$ cat config.mk
export PLATFORM = ihp-sg13g2
export DESIGN_NAME = q15_multiplier_flat
export DESIGN_NICKNAME = d
export VERILOG_FILES = /design/src/rtl/q15_multiplier_pkg.sv /design/src/rtl/q15_multiplier_if.sv /design/src/rtl/q15_multiplier_shift_add.sv /design/src/rtl/q15_multiplier.sv /design/src/flat_wrapper.sv
export SDC_FILE = /design/constraint.sdc
export NUM_CORES = 2
export LEC_CHECK = 0
export BUFFER_PORTS_ARGS = -buffer_cell sg13g2_buf_4
export CAP_MARGIN = 20
export CORE_ASPECT_RATIO = 0.75
export CORE_MARGIN = 20
export CORE_UTILIZATION = 50
export CTS_CLUSTER_DIAMETER = 40
export DETAILED_ROUTE_END_ITERATION = 7
export PLACE_DENSITY = 0.75
export SLEW_MARGIN = 15
export SYNTH_ARGS = -nofsm -noshare
export SYNTH_HDL_FRONTEND = slang
export SYNTH_SLANG_ARGS = --single-unit
export TNS_END_PERCENT = 30
$ cat constraint.sdc
create_clock -name clk -period 6.1 [get_ports clk]
set_input_delay 0.305 -clock clk [delete_from_list [all_inputs] [get_ports clk]]
set_output_delay 0.305 -clock clk [all_outputs]
set_load 0.01 [all_outputs]
$ cat src/rtl/q15_multiplier_pkg.sv
// Shared arithmetic definitions for the multiplier and its sibling divider.
// Latency: n/a (types and constants only).
// Backpressure: n/a.
package q15_multiplier_pkg;

   // Fractional bits of the Q format used by the arithmetic unit.
   localparam int Q15_FRAC_BITS = 15;

   // The divider uses the same op bit: 0 = div, 1 = mod.
   localparam logic OP_MUL_Q15 = 1'b0;
   localparam logic OP_MUL_INT = 1'b1;

   typedef enum logic [1:0] {
      IDLE   = 2'd0,
      RUN    = 2'd1,
      FINISH = 2'd2
   } mul_state_t;

endpackage

$ cat src/rtl/q15_multiplier_if.sv
// Launch/busy bus between the execute stage and the multiplier.
// Latency: n/a (wiring only).
// Backpressure: launch is only taken while busy=0; there is no queue.
//   master (execute stage): drives launch, op, a, b; reads busy, overflow, res
//   slave  (multiplier)   : reads launch, op, a, b; drives busy, overflow, res
interface q15_multiplier_if #(
   parameter int WIDTH = 64
);
   logic             launch;
   logic             op;
   logic [WIDTH-1:0] a;
   logic [WIDTH-1:0] b;
   logic             busy;
   logic             overflow;
   logic [WIDTH-1:0] res;

   modport master (
      output launch, op, a, b,
      input  busy, overflow, res
   );

   modport slave (
      input  launch, op, a, b,
      output busy, overflow, res
   );
endinterface

$ cat src/rtl/q15_multiplier_shift_add.sv
// Unsigned radix-2 shift-add multiplier core: one partial product per step.
// Latency: WIDTH steps after start; done pulses on the last step.
// Backpressure: none; the caller sequences start/step and ignores inputs otherwise.
//   start     : load magnitudes, clear accumulator and counter
//   step      : perform one iteration
//   mcand_in  : multiplicand magnitude, mplier_in: multiplier magnitude
//   acc       : 2*WIDTH-bit product, complete after the done step
//   done      : high on the step that performs the final iteration
module unsigned_shift_add_multiplier #(
   parameter int WIDTH = 64
) (
   input  logic               clk,
   input  logic               reset,
   input  logic               start,
   input  logic               step,
   input  logic [WIDTH-1:0]   mcand_in,
   input  logic [WIDTH-1:0]   mplier_in,
   output logic [2*WIDTH-1:0] acc,
   output logic               done
);
   localparam int CW = $clog2(WIDTH + 1);

   // The multiplicand is kept pre-shifted, which is equivalent to adding
   // mcand << counter without a barrel shifter in the datapath.
   logic [2*WIDTH-1:0] mcand_sh;
   logic [WIDTH-1:0]   mplier;
   logic [CW-1:0]      counter;

   assign done = step && (counter == CW'(WIDTH - 1));

   always_ff @(posedge clk) begin
      if (!reset) begin
         mcand_sh <= '0;
         mplier   <= '0;
         counter  <= '0;
         acc      <= '0;
      end else if (start) begin
         mcand_sh <= {{WIDTH{1'b0}}, mcand_in};
         mplier   <= mplier_in;
         counter  <= '0;
         acc      <= '0;
      end else if (step) begin
         if (mplier[0]) begin
            acc <= acc + mcand_sh;
         end
         mcand_sh <= mcand_sh << 1;
         mplier   <= mplier >> 1;
         counter  <= counter + CW'(1);
      end
   end
endmodule

$ cat src/rtl/q15_multiplier.sv
// Signed multi-cycle multiplier producing a Q15 or integer product with overflow flag.
// Latency: busy high for WIDTH+1 cycles after an accepted launch; result valid when busy falls.
// Backpressure: launch is ignored (not queued) while busy=1, including the edge busy falls.
//   clk, reset : rising-edge clock, synchronous active-low reset
//   bus.launch/op/a/b : request (op 0 = Q15, 1 = integer low WIDTH bits)
//   bus.busy/overflow/res : status and registered result, held until next launch
module q15_multiplier
   import q15_multiplier_pkg::*;
#(
   parameter int WIDTH     = 64,
   parameter int FRAC_BITS = Q15_FRAC_BITS
) (
   input  logic            clk,
   input  logic            reset,
   q15_multiplier_if.slave bus
);
   localparam int PW = 2 * WIDTH;

   mul_state_t state, state_nxt;

   logic             op_q;
   logic             neg_q;
   logic [WIDTH-1:0] res_q;
   logic             ovf_q;

   logic             accept;
   logic             core_step;
   logic             core_done;
   logic [WIDTH-1:0] a_mag;
   logic [WIDTH-1:0] b_mag;
   logic [PW-1:0]    acc;
   logic [PW-1:0]    prod;

   logic [WIDTH-FRAC_BITS:0] q_hi;
   logic [WIDTH:0]           i_hi;
   logic [WIDTH-1:0]         res_nxt;
   logic                     ovf_nxt;

   assign accept = (state == IDLE) && bus.launch;

   // Magnitudes as unsigned: negating the most negative value gives 2^(WIDTH-1),
   // which is exactly representable unsigned.
   assign a_mag = bus.a[WIDTH-1] ? -bus.a : bus.a;
   assign b_mag = bus.b[WIDTH-1] ? -bus.b : bus.b;

   unsigned_shift_add_multiplier #(
      .WIDTH (WIDTH)
   ) u_core (
      .clk       (clk),
      .reset     (reset),
      .start     (accept),
      .step      (core_step),
      .mcand_in  (a_mag),
      .mplier_in (b_mag),
      .acc       (acc),
      .done      (core_done)
   );

   // |product| <= 2^(2*WIDTH-2), so the 2*WIDTH-bit negation cannot wrap.
   assign prod = neg_q ? -acc : acc;

   // Bits above the kept field plus its sign bit; all equal means it fits.
   assign q_hi = prod[PW-1 : FRAC_BITS+WIDTH-1];
   assign i_hi = prod[PW-1 : WIDTH-1];

   always_comb begin
      res_nxt = '0;
      ovf_nxt = 1'b0;
      if (op_q == OP_MUL_INT) begin
         res_nxt = prod[WIDTH-1:0];
         ovf_nxt = !((&i_hi) || !(|i_hi));
      end else begin
         // Plain slice of the two's-complement product = floor toward -inf.
         res_nxt = prod[FRAC_BITS+WIDTH-1 : FRAC_BITS];
         ovf_nxt = !((&q_hi) || !(|q_hi));
      end
   end

   always_comb begin
      state_nxt = state;
      core_step = 1'b0;
      case (state)
         IDLE: begin
            if (bus.launch) state_nxt = RUN;
         end
         RUN: begin
            core_step = 1'b1;
            if (core_done) state_nxt = FINISH;
         end
         FINISH: begin
            state_nxt = IDLE;
         end
         default: begin
            state_nxt = IDLE;
         end
      endcase
   end

   always_ff @(posedge clk) begin
      if (!reset) begin
         state <= IDLE;
         op_q  <= 1'b0;
         neg_q <= 1'b0;
         res_q <= '0;
         ovf_q <= 1'b0;
      end else begin
         state <= state_nxt;
         if (accept) begin
            op_q  <= bus.op;
            neg_q <= bus.a[WIDTH-1] ^ bus.b[WIDTH-1];
         end
         if (state == FINISH) begin
            res_q <= res_nxt;
            ovf_q <= ovf_nxt;
         end
      end
   end

   assign bus.busy     = (state != IDLE);
   assign bus.res      = res_q;
   assign bus.overflow = ovf_q;
endmodule
$ cat src/flat_wrapper.sv
// flat-port wrapper written by rule: the top's interface ports become plain ports
module q15_multiplier_flat import q15_multiplier_pkg::*;
#(
   parameter int WIDTH     = 64,
   parameter int FRAC_BITS = Q15_FRAC_BITS
)
  (clk, reset, bus_launch, bus_op, bus_a, bus_b, bus_busy, bus_overflow, bus_res);
  q15_multiplier_if #(.WIDTH(WIDTH)) bus_i ();
  input  logic clk;
  input  logic reset;
  input wire logic [$bits(bus_i.launch)-1:0] bus_launch;
  input wire logic [$bits(bus_i.op)-1:0] bus_op;
  input wire logic [$bits(bus_i.a)-1:0] bus_a;
  input wire logic [$bits(bus_i.b)-1:0] bus_b;
  output wire logic [$bits(bus_i.busy)-1:0] bus_busy;
  output wire logic [$bits(bus_i.overflow)-1:0] bus_overflow;
  output wire logic [$bits(bus_i.res)-1:0] bus_res;
  assign bus_i.launch = bus_launch;
  assign bus_i.op = bus_op;
  assign bus_i.a = bus_a;
  assign bus_i.b = bus_b;
  assign bus_busy = bus_i.busy;
  assign bus_overflow = bus_i.overflow;
  assign bus_res = bus_i.res;
  q15_multiplier #(.WIDTH(WIDTH), .FRAC_BITS(FRAC_BITS)) u_core (.clk(clk), .reset(reset), .bus(bus_i));
endmodule
# --- Word-level counts from Yosys, hierarchy flattened ---
# Cells that the tools add are included.
op_classes:
  n_addsub: 5
  multipliers: 0
  div: 0
  n_lt_le_gt_ge: 0
  eq_ne: 5
  shift: 0
  mux: 13
  bitwise: 2
  n_reduce_logical: 18
ops:
  columns: ["cell", "count"]
  rows:
  - ["2-to-1 mux 64 bit", 7]
  - ["adder 128 bit", 1]
  - ["2-to-1 mux 128 bit", 1]
  - ["negator 128 bit", 1]
  - ["negator 64 bit", 2]
  - ["AND reduction 65 bit", 1]
  - ["OR reduction 65 bit", 1]
  - ["AND reduction 50 bit", 1]
  - ["OR reduction 50 bit", 1]
  - ["adder 7 x 1 -> 7 bit, second input constant", 1]
  - ["equality test 7 x 6 -> 1 bit, second input constant", 1]
  - ["zero test 1 bit", 4]
  - ["2-to-1 mux 2 bit", 2]
  - ["case mux 2 bit (2 select lines)", 1]
  - ["AND reduction 2 bit", 2]
  - ["nonzero test 2 bit", 2]
  - ["equality test 2 x 1 -> 1 bit, second input constant", 1]
  - ["equality test 2 bit, second input constant", 1]
  - ["logical AND 1 bit", 2]
  - ["zero test 2 bit", 1]
  - ["logical OR 1 bit", 2]
  - ["2-to-1 mux 1 bit", 2]
  - ["inequality test 2 x 1 -> 1 bit, second input constant", 1]
  - ["inequality test 2 bit, second input constant", 1]
  - ["other kinds (3)", 3]
totals:
  register_bits: 396
  latchBits: 0
  mem_bits_rw: 0
  mem_bits_ro: 0
  inputBits: 132
  output_inout_bits: 66
  elab_cells: 53
  n_memories: 0

# --- Depth between registers and ports, before layout ---
logic_depth:
  ltp_word: 7
  depth_mapped: 26
  depth_no_buf: 17

# --- Hierarchy ---
# Synthesis repeated with hierarchy kept, for this count alone.
hier_totals:
  hier_cells: 5179
  hier_area_um2: 64898.6
modules_own_cells:
  columns: ["module", "n_inst", "cells_each", "area_per_inst_um2", "seq_area_each_um2"]
  rows:
  - ["unsigned_shift_add_multiplier", 1, 3548, 46062.0, 16019.3]
  - ["q15_multiplier", 1, 1631, 18836.6, 3380.2]

# --- Worst setup path after synthesis ---
# Ideal clock, no wire load.
synth_timing:
  path_kind: "input to register"
  from: "input port bus_b[0]"
  to: "register u_core.u_core.mplier[62]"
  setup_ns: 0.126
  t_arrival_ns: 3.009
  required_ns: 5.974
  slack_ns: 2.965
  stages: 24
  n_path_buf: 9
  path_cell_list: "or4_1 buf_4 nor4_2 nand4_1 nand2b_1 buf_2 or4_1 buf_2 or4_1 buf_4 nor3_2 nand3b_1 buf_4 or3_1 buf_2 or3_1 buf_2 or3_1 buf_2 or3_1 buf_2 o21ai_1 xor2_1 o21ai_1"
synth_between:
  elab_chain_cells: 3
synth_lines:
  columns: ["item", "line", "rtl"]
  rows:
  - ["from (decl)", "flat_wrapper.sv:14", "input wire logic [$bits(bus_i.b)-1:0] bus_b;"]
  - ["negator 64 bit", "q15_multiplier.sv:44", "assign b_mag = bus.b[WIDTH-1] ? -bus.b : bus.b;"]
  - ["2-to-1 mux 64 bit", "q15_multiplier.sv:44", null]
  - ["2-to-1 mux 64 bit", "q15_multiplier_shift_add.sv:37", "end else if (start) begin"]
  - ["to (signal assigned)", "q15_multiplier_shift_add.sv:39", "mplier <= mplier_in;"]
  - ["to (signal assigned)", "q15_multiplier_shift_add.sv:47", "mplier <= mplier >> 1;"]
  - ["to (decl)", "q15_multiplier_shift_add.sv:26", "logic [WIDTH-1:0] mplier;"]
# No other way between the ends.
# A chain may end at the register's enable or synchronous reset.

# --- Worst setup path after layout ---
layout_timing:
  from: "register u_core.u_core.acc[1]"
  to: "register u_core.ovf_q (netlist: u_core.bus.overflow)"
layout_between:
  elab_chain_cells: 7
  word_cells_on_any_way: 13
  cone_classes: "1 x add/sub; 2 x mux; 10 x reduce/logical"
layout_lines:
  columns: ["item", "line", "rtl"]
  rows:
  - ["from (decl)", "q15_multiplier_shift_add.sv:18", "output logic [2*WIDTH-1:0] acc,"]
  - ["from (signal assigned)", "q15_multiplier_shift_add.sv:44", "acc <= acc + mcand_sh;"]
  - ["negator 128 bit *", "q15_multiplier.sv:60", "assign prod = neg_q ? -acc : acc;"]
  - ["2-to-1 mux 128 bit *", "q15_multiplier.sv:60", null]
  - ["OR reduction 65 bit / OR reduction 50 bit (equally long branches)", "q15_multiplier.sv:71, q15_multiplier.sv:75", null]
  - ["zero test 1 bit, on equally long branches", "q15_multiplier.sv:71, q15_multiplier.sv:75", null]
  - ["logical OR 1 bit, on equally long branches", "q15_multiplier.sv:71, q15_multiplier.sv:75", null]
  - ["zero test 1 bit, on equally long branches", "q15_multiplier.sv:71, q15_multiplier.sv:75", null]
  - ["2-to-1 mux 1 bit *", "q15_multiplier.sv:69", "if (op_q == OP_MUL_INT) begin"]
  - ["to (signal assigned)", "q15_multiplier.sv:114", "ovf_q <= ovf_nxt;"]
  - ["to (decl)", "q15_multiplier.sv:24", "logic ovf_q;"]
# Every way passes the cells marked *; elsewhere a longest branch is shown, timed or not.

==> flow_summary_export.csv <==
group,metric,value,unit
global_routing,grt_pass1_wl,232000,µm
detailed_routing,ant_nets,0,
die,rows,80,
timing,finalHoldViolCount,0,
worst_setup_path,r2r_slack,2.25,ns
timing,fin_skew,0.0159,ns
timing,relSlewSlack,78.4,%
die,die_area,157000,µm²
cells_and_area,fin_nets,5595,
synthesis,synth_area,63200,µm²
detailed_routing,via_per_inst,6.22,
power_and_ir_drop,p_per_area,119,nW/µm²
timing,finalSetupViolCount,0,
worst_setup_path,critPathTopFamily,"simple AND/OR/NAND/NOR gates",
worst_setup_path,crit_start,"u_core.u_core.acc[1]",
clocking,clkTransAtPathRegs,0.02,ns
worst_setup_path,required,6.32,ns
worst_setup_path,start_kind,"flip-flop",
worst_setup_path,reg2reg_from,"u_core.u_core.acc[1]",
detailed_routing,drt_iter0_drc,1914,
die,taps,0,
die,fp.coreArea,124000,µm²
synthesis,synth_cell_types,34,
power_and_ir_drop,vdd_drop_max,0.00564,V
worst_setup_path,crit_path_end_kind,"flip-flop",
clocking,post_cts_resized,0,
synthesis,synth.yosys.seq_area_share,30.7,%
worst_setup_path,cpPeakStageDelay,0.53,ns
worst_setup_path,criticalPathCategory,"flip-flop to flip-flop",
timing,final.min_clock_period,3.85,ns
timing,hold_ws,0.164,ns
global_routing,antenna_found_initial,0,
die,die_width,451,µm
worst_setup_path,crit_fanout,8,
clocking,clkSinkCount,396,
global_routing,grt_max_degree,17,
status,status,"finished with violations",
power_and_ir_drop,power.leakage,3590,nW
die,ios,198,
timing,period_share,63.2,%
synthesis,synth_flop_cell,"dfrbpq_1",
synthesis,syn_inst,5031,
synthesis,synth_top_cells_by_area,"dfrbpq_1, nor2_1, xnor2_1, nand2_1, a21oi_1",
clocking,cts_setup_buffers,0,
place,gp_congestion,0.542,
detailed_routing,drc,0,
clocking,numCtsBuffers,101,
worst_setup_path,r2r_end,"u_core.bus.overflow",
clocking,clockRootBuffer,"buf_16",
worst_setup_path,critical_path_arrival,4.07,ns
cells_and_area,drive_gt1_share,6.86,%
synthesis,ys_ff_latch,396,
global_routing,grt_pass1_vias,34400,
detailed_routing,dr.pass1.iters,5,
die,die_h,348,µm
detailed_routing,vias,34500,
place,post-dp-hpwl,123000,µm
timing,drv_fanout,1,
timing,timing.fmax,259,MHz
worst_setup_path,rr_worst_depth,17,
synthesis,avgSynthCellArea,12.6,µm²
synthesis,yosys_warnings,1,
cells_and_area,fillers,6789,
global_routing,overflow,0,
clocking,cts_max_path_buffers,3,
clocking,clock_latency,0.35,ns
detailed_routing,wl_per_cell,27.4,µm
timing,rsz0062_at_grt,"false",
place,io_buffers,197,
worst_hold_path,holdCritPathClass,"input pin to flip-flop",
status,violations,"max-fanout violations",
worst_setup_path,path_buf_inv,0,
clocking,cts_tree,"done",
die,start_util,50.9,%
timing,setup_tns,0,ns
cells_and_area,insertedDiodeCount,0,
worst_hold_path,min-delay-start,"bus_op",
worst_setup_path,crit_path_cell_trace,"or4_1 > nor4_2 > nand3b_1 > nor4_2 > nand2_1 > or2_1 > or3_1 > nand2_1 > mux2_1 > nor4_1 > a21oi_1 > nor4_1 > nand4_1 > nor3_1 > nand3_1 > o21ai_1 > o21ai_1",
timing,tightestPinTransition,0.542,ns
synthesis,synth_top_area_cell,"dfrbpq_1",
worst_setup_path,crit_cells,17,
worst_setup_path,slowest_stage,"nor4_2",
power_and_ir_drop,total_power,8.73,mW
detailed_routing,routed_wl,152000,µm
timing,finalMaxSlewViolations,0,
clocking,hold_buffers,0,
worst_setup_path,cp-endpoint,"u_core.bus.overflow",
global_routing,grt_usage,12.3,%
job,max_cap_viol_count,0,
synthesis,synth.top_cell.area_share,30.7,%
cells_and_area,syn_to_final_growth,15.6,%
clocking,htree_levels,4,
stage by stage:
| stage | setup slack (ns) | area (µm²) | std cells | utilization [%] |
|---|---|---|---|---|
| CTS | 2.32 | 73100 | 5536 | 58.9 |
| detailed placement | 2.34 | 66800 | 5360 | 53.8 |
| floorplan | 2.96 | 66100 | 5426 | - |
| global placement | 2.41 | 66800 | 5360 | 53.8 |
| finish | 2.25 | 73100 | 5536 | 58.9 |
| global route | 2.00 | 73100 | 5536 | 58.9 |
cells in the mapped netlist, drive strengths merged (40+ instances only):
library cell,n
a21o,61
a21oi,440
a221oi,65
a22oi,67
and2,107
buf,623
dfrbpq,396
inv,102
mux2,85
nand2,686
nand2b,76
nand3,91
nand4,41
nor2,708
nor2b,42
nor3,111
nor4,81
o21ai,431
or2,111
or3,40
xnor2,351
xor2,233
per-layer routing:
metal	part of all wire (%)	vias to the layer above	routed length [µm]	track usage, %
Metal1	-	17400	-	-
Metal2	46	15800	70000	27.4
Metal3	48	1213	72200	21.5
Metal4	5.9	53	9000	0.693
Metal5	0.37	-	554	0.0690
sequential cells by signal (all words and copies together) (netlist names):
name                    flops
u_core.u_core.counter       7
u_core.bus.res             64
u_core.state                2
u_core.bus.overflow         1
u_core.neg_q                1
u_core.u_core.mcand_sh    128
u_core.u_core.acc         128
u_core.u_core.mplier       64
u_core.op_q                 1
layout by cell type (no fill, tap or decap), types with 15 or more instances in the layout:
cell	count
a221oi_1	65
or4_1	27
and3_1	21
xor2_1	233
nand4_1	41
o21ai_1	431
mux2_1	85
a21o_1	61
buf_8	16
dfrbpq_1	396
nand2_1	685
buf_1	360
a22oi_1	67
buf_4	197
xnor2_1	351
nor2b_1	42
nand3b_1	27
or2_1	111
nor4_1	73
and2_1	107
nor3_1	106
nand2b_1	75
nor2_1	705
nand3_1	91
buf_16	126
inv_1	113
inv_2	15
tiehi	396
a21oi_1	440
or3_1	40
where the power goes:
group / switching, mW / total (mW) / internal, mW
combinational: 0.412 / 0.668 / 0.256
sequential: 0.0596 / 3.67 / 3.61
clock: 1.18 / 4.39 / 3.21
total: 1.65 / 8.73 / 7.07
worst min-delay path by stage:
stage                                end  cells past startpoint
3_3_place_gp    u_core.u_core.mplier[63]                      2
3_5_place_dp    u_core.u_core.mplier[63]                      2
2_1_floorplan   u_core.u_core.mplier[63]                      2
4_1_cts         u_core.u_core.mplier[45]                      3
6_report                     u_core.op_q                      3
5_1_grt        u_core.u_core.mcand_sh[0]                      3
layout make-up:
class / instances / area (µm²) / share of cell area (%)
multi-input combinational: 3909 / 38400 / 52.6
clock buffer: 142 / 6090 / 8.34
timing repair buffer: 557 / 5470 / 7.49
clock inverter: 34 / 256 / 0.350
inverter: 102 / 555 / 0.760
sequential: 396 / 19400 / 26.5
tie: 396 / 2870 / 3.93
tightest hold or removal path, stage by stage:
cell and delay, ns:
buf_4 0.07, nand2_1 0.04, a21oi_1 0.05
cell families (layout without fill, tap and decap cells):
kind of cell,count (synthesis),count (layout),synth area share [%]
muxes,85,85,2.44
and+or+nand+nor,2176,2176,28.6
other,1,396,0.0115
buffers and inverters,725,835,8.50
xor gates and xnor gates,584,584,13.4
AOI/OAI and AO/OA,1064,1064,16.4
DFF,396,396,30.7
(Power assumes the default switching activity.)
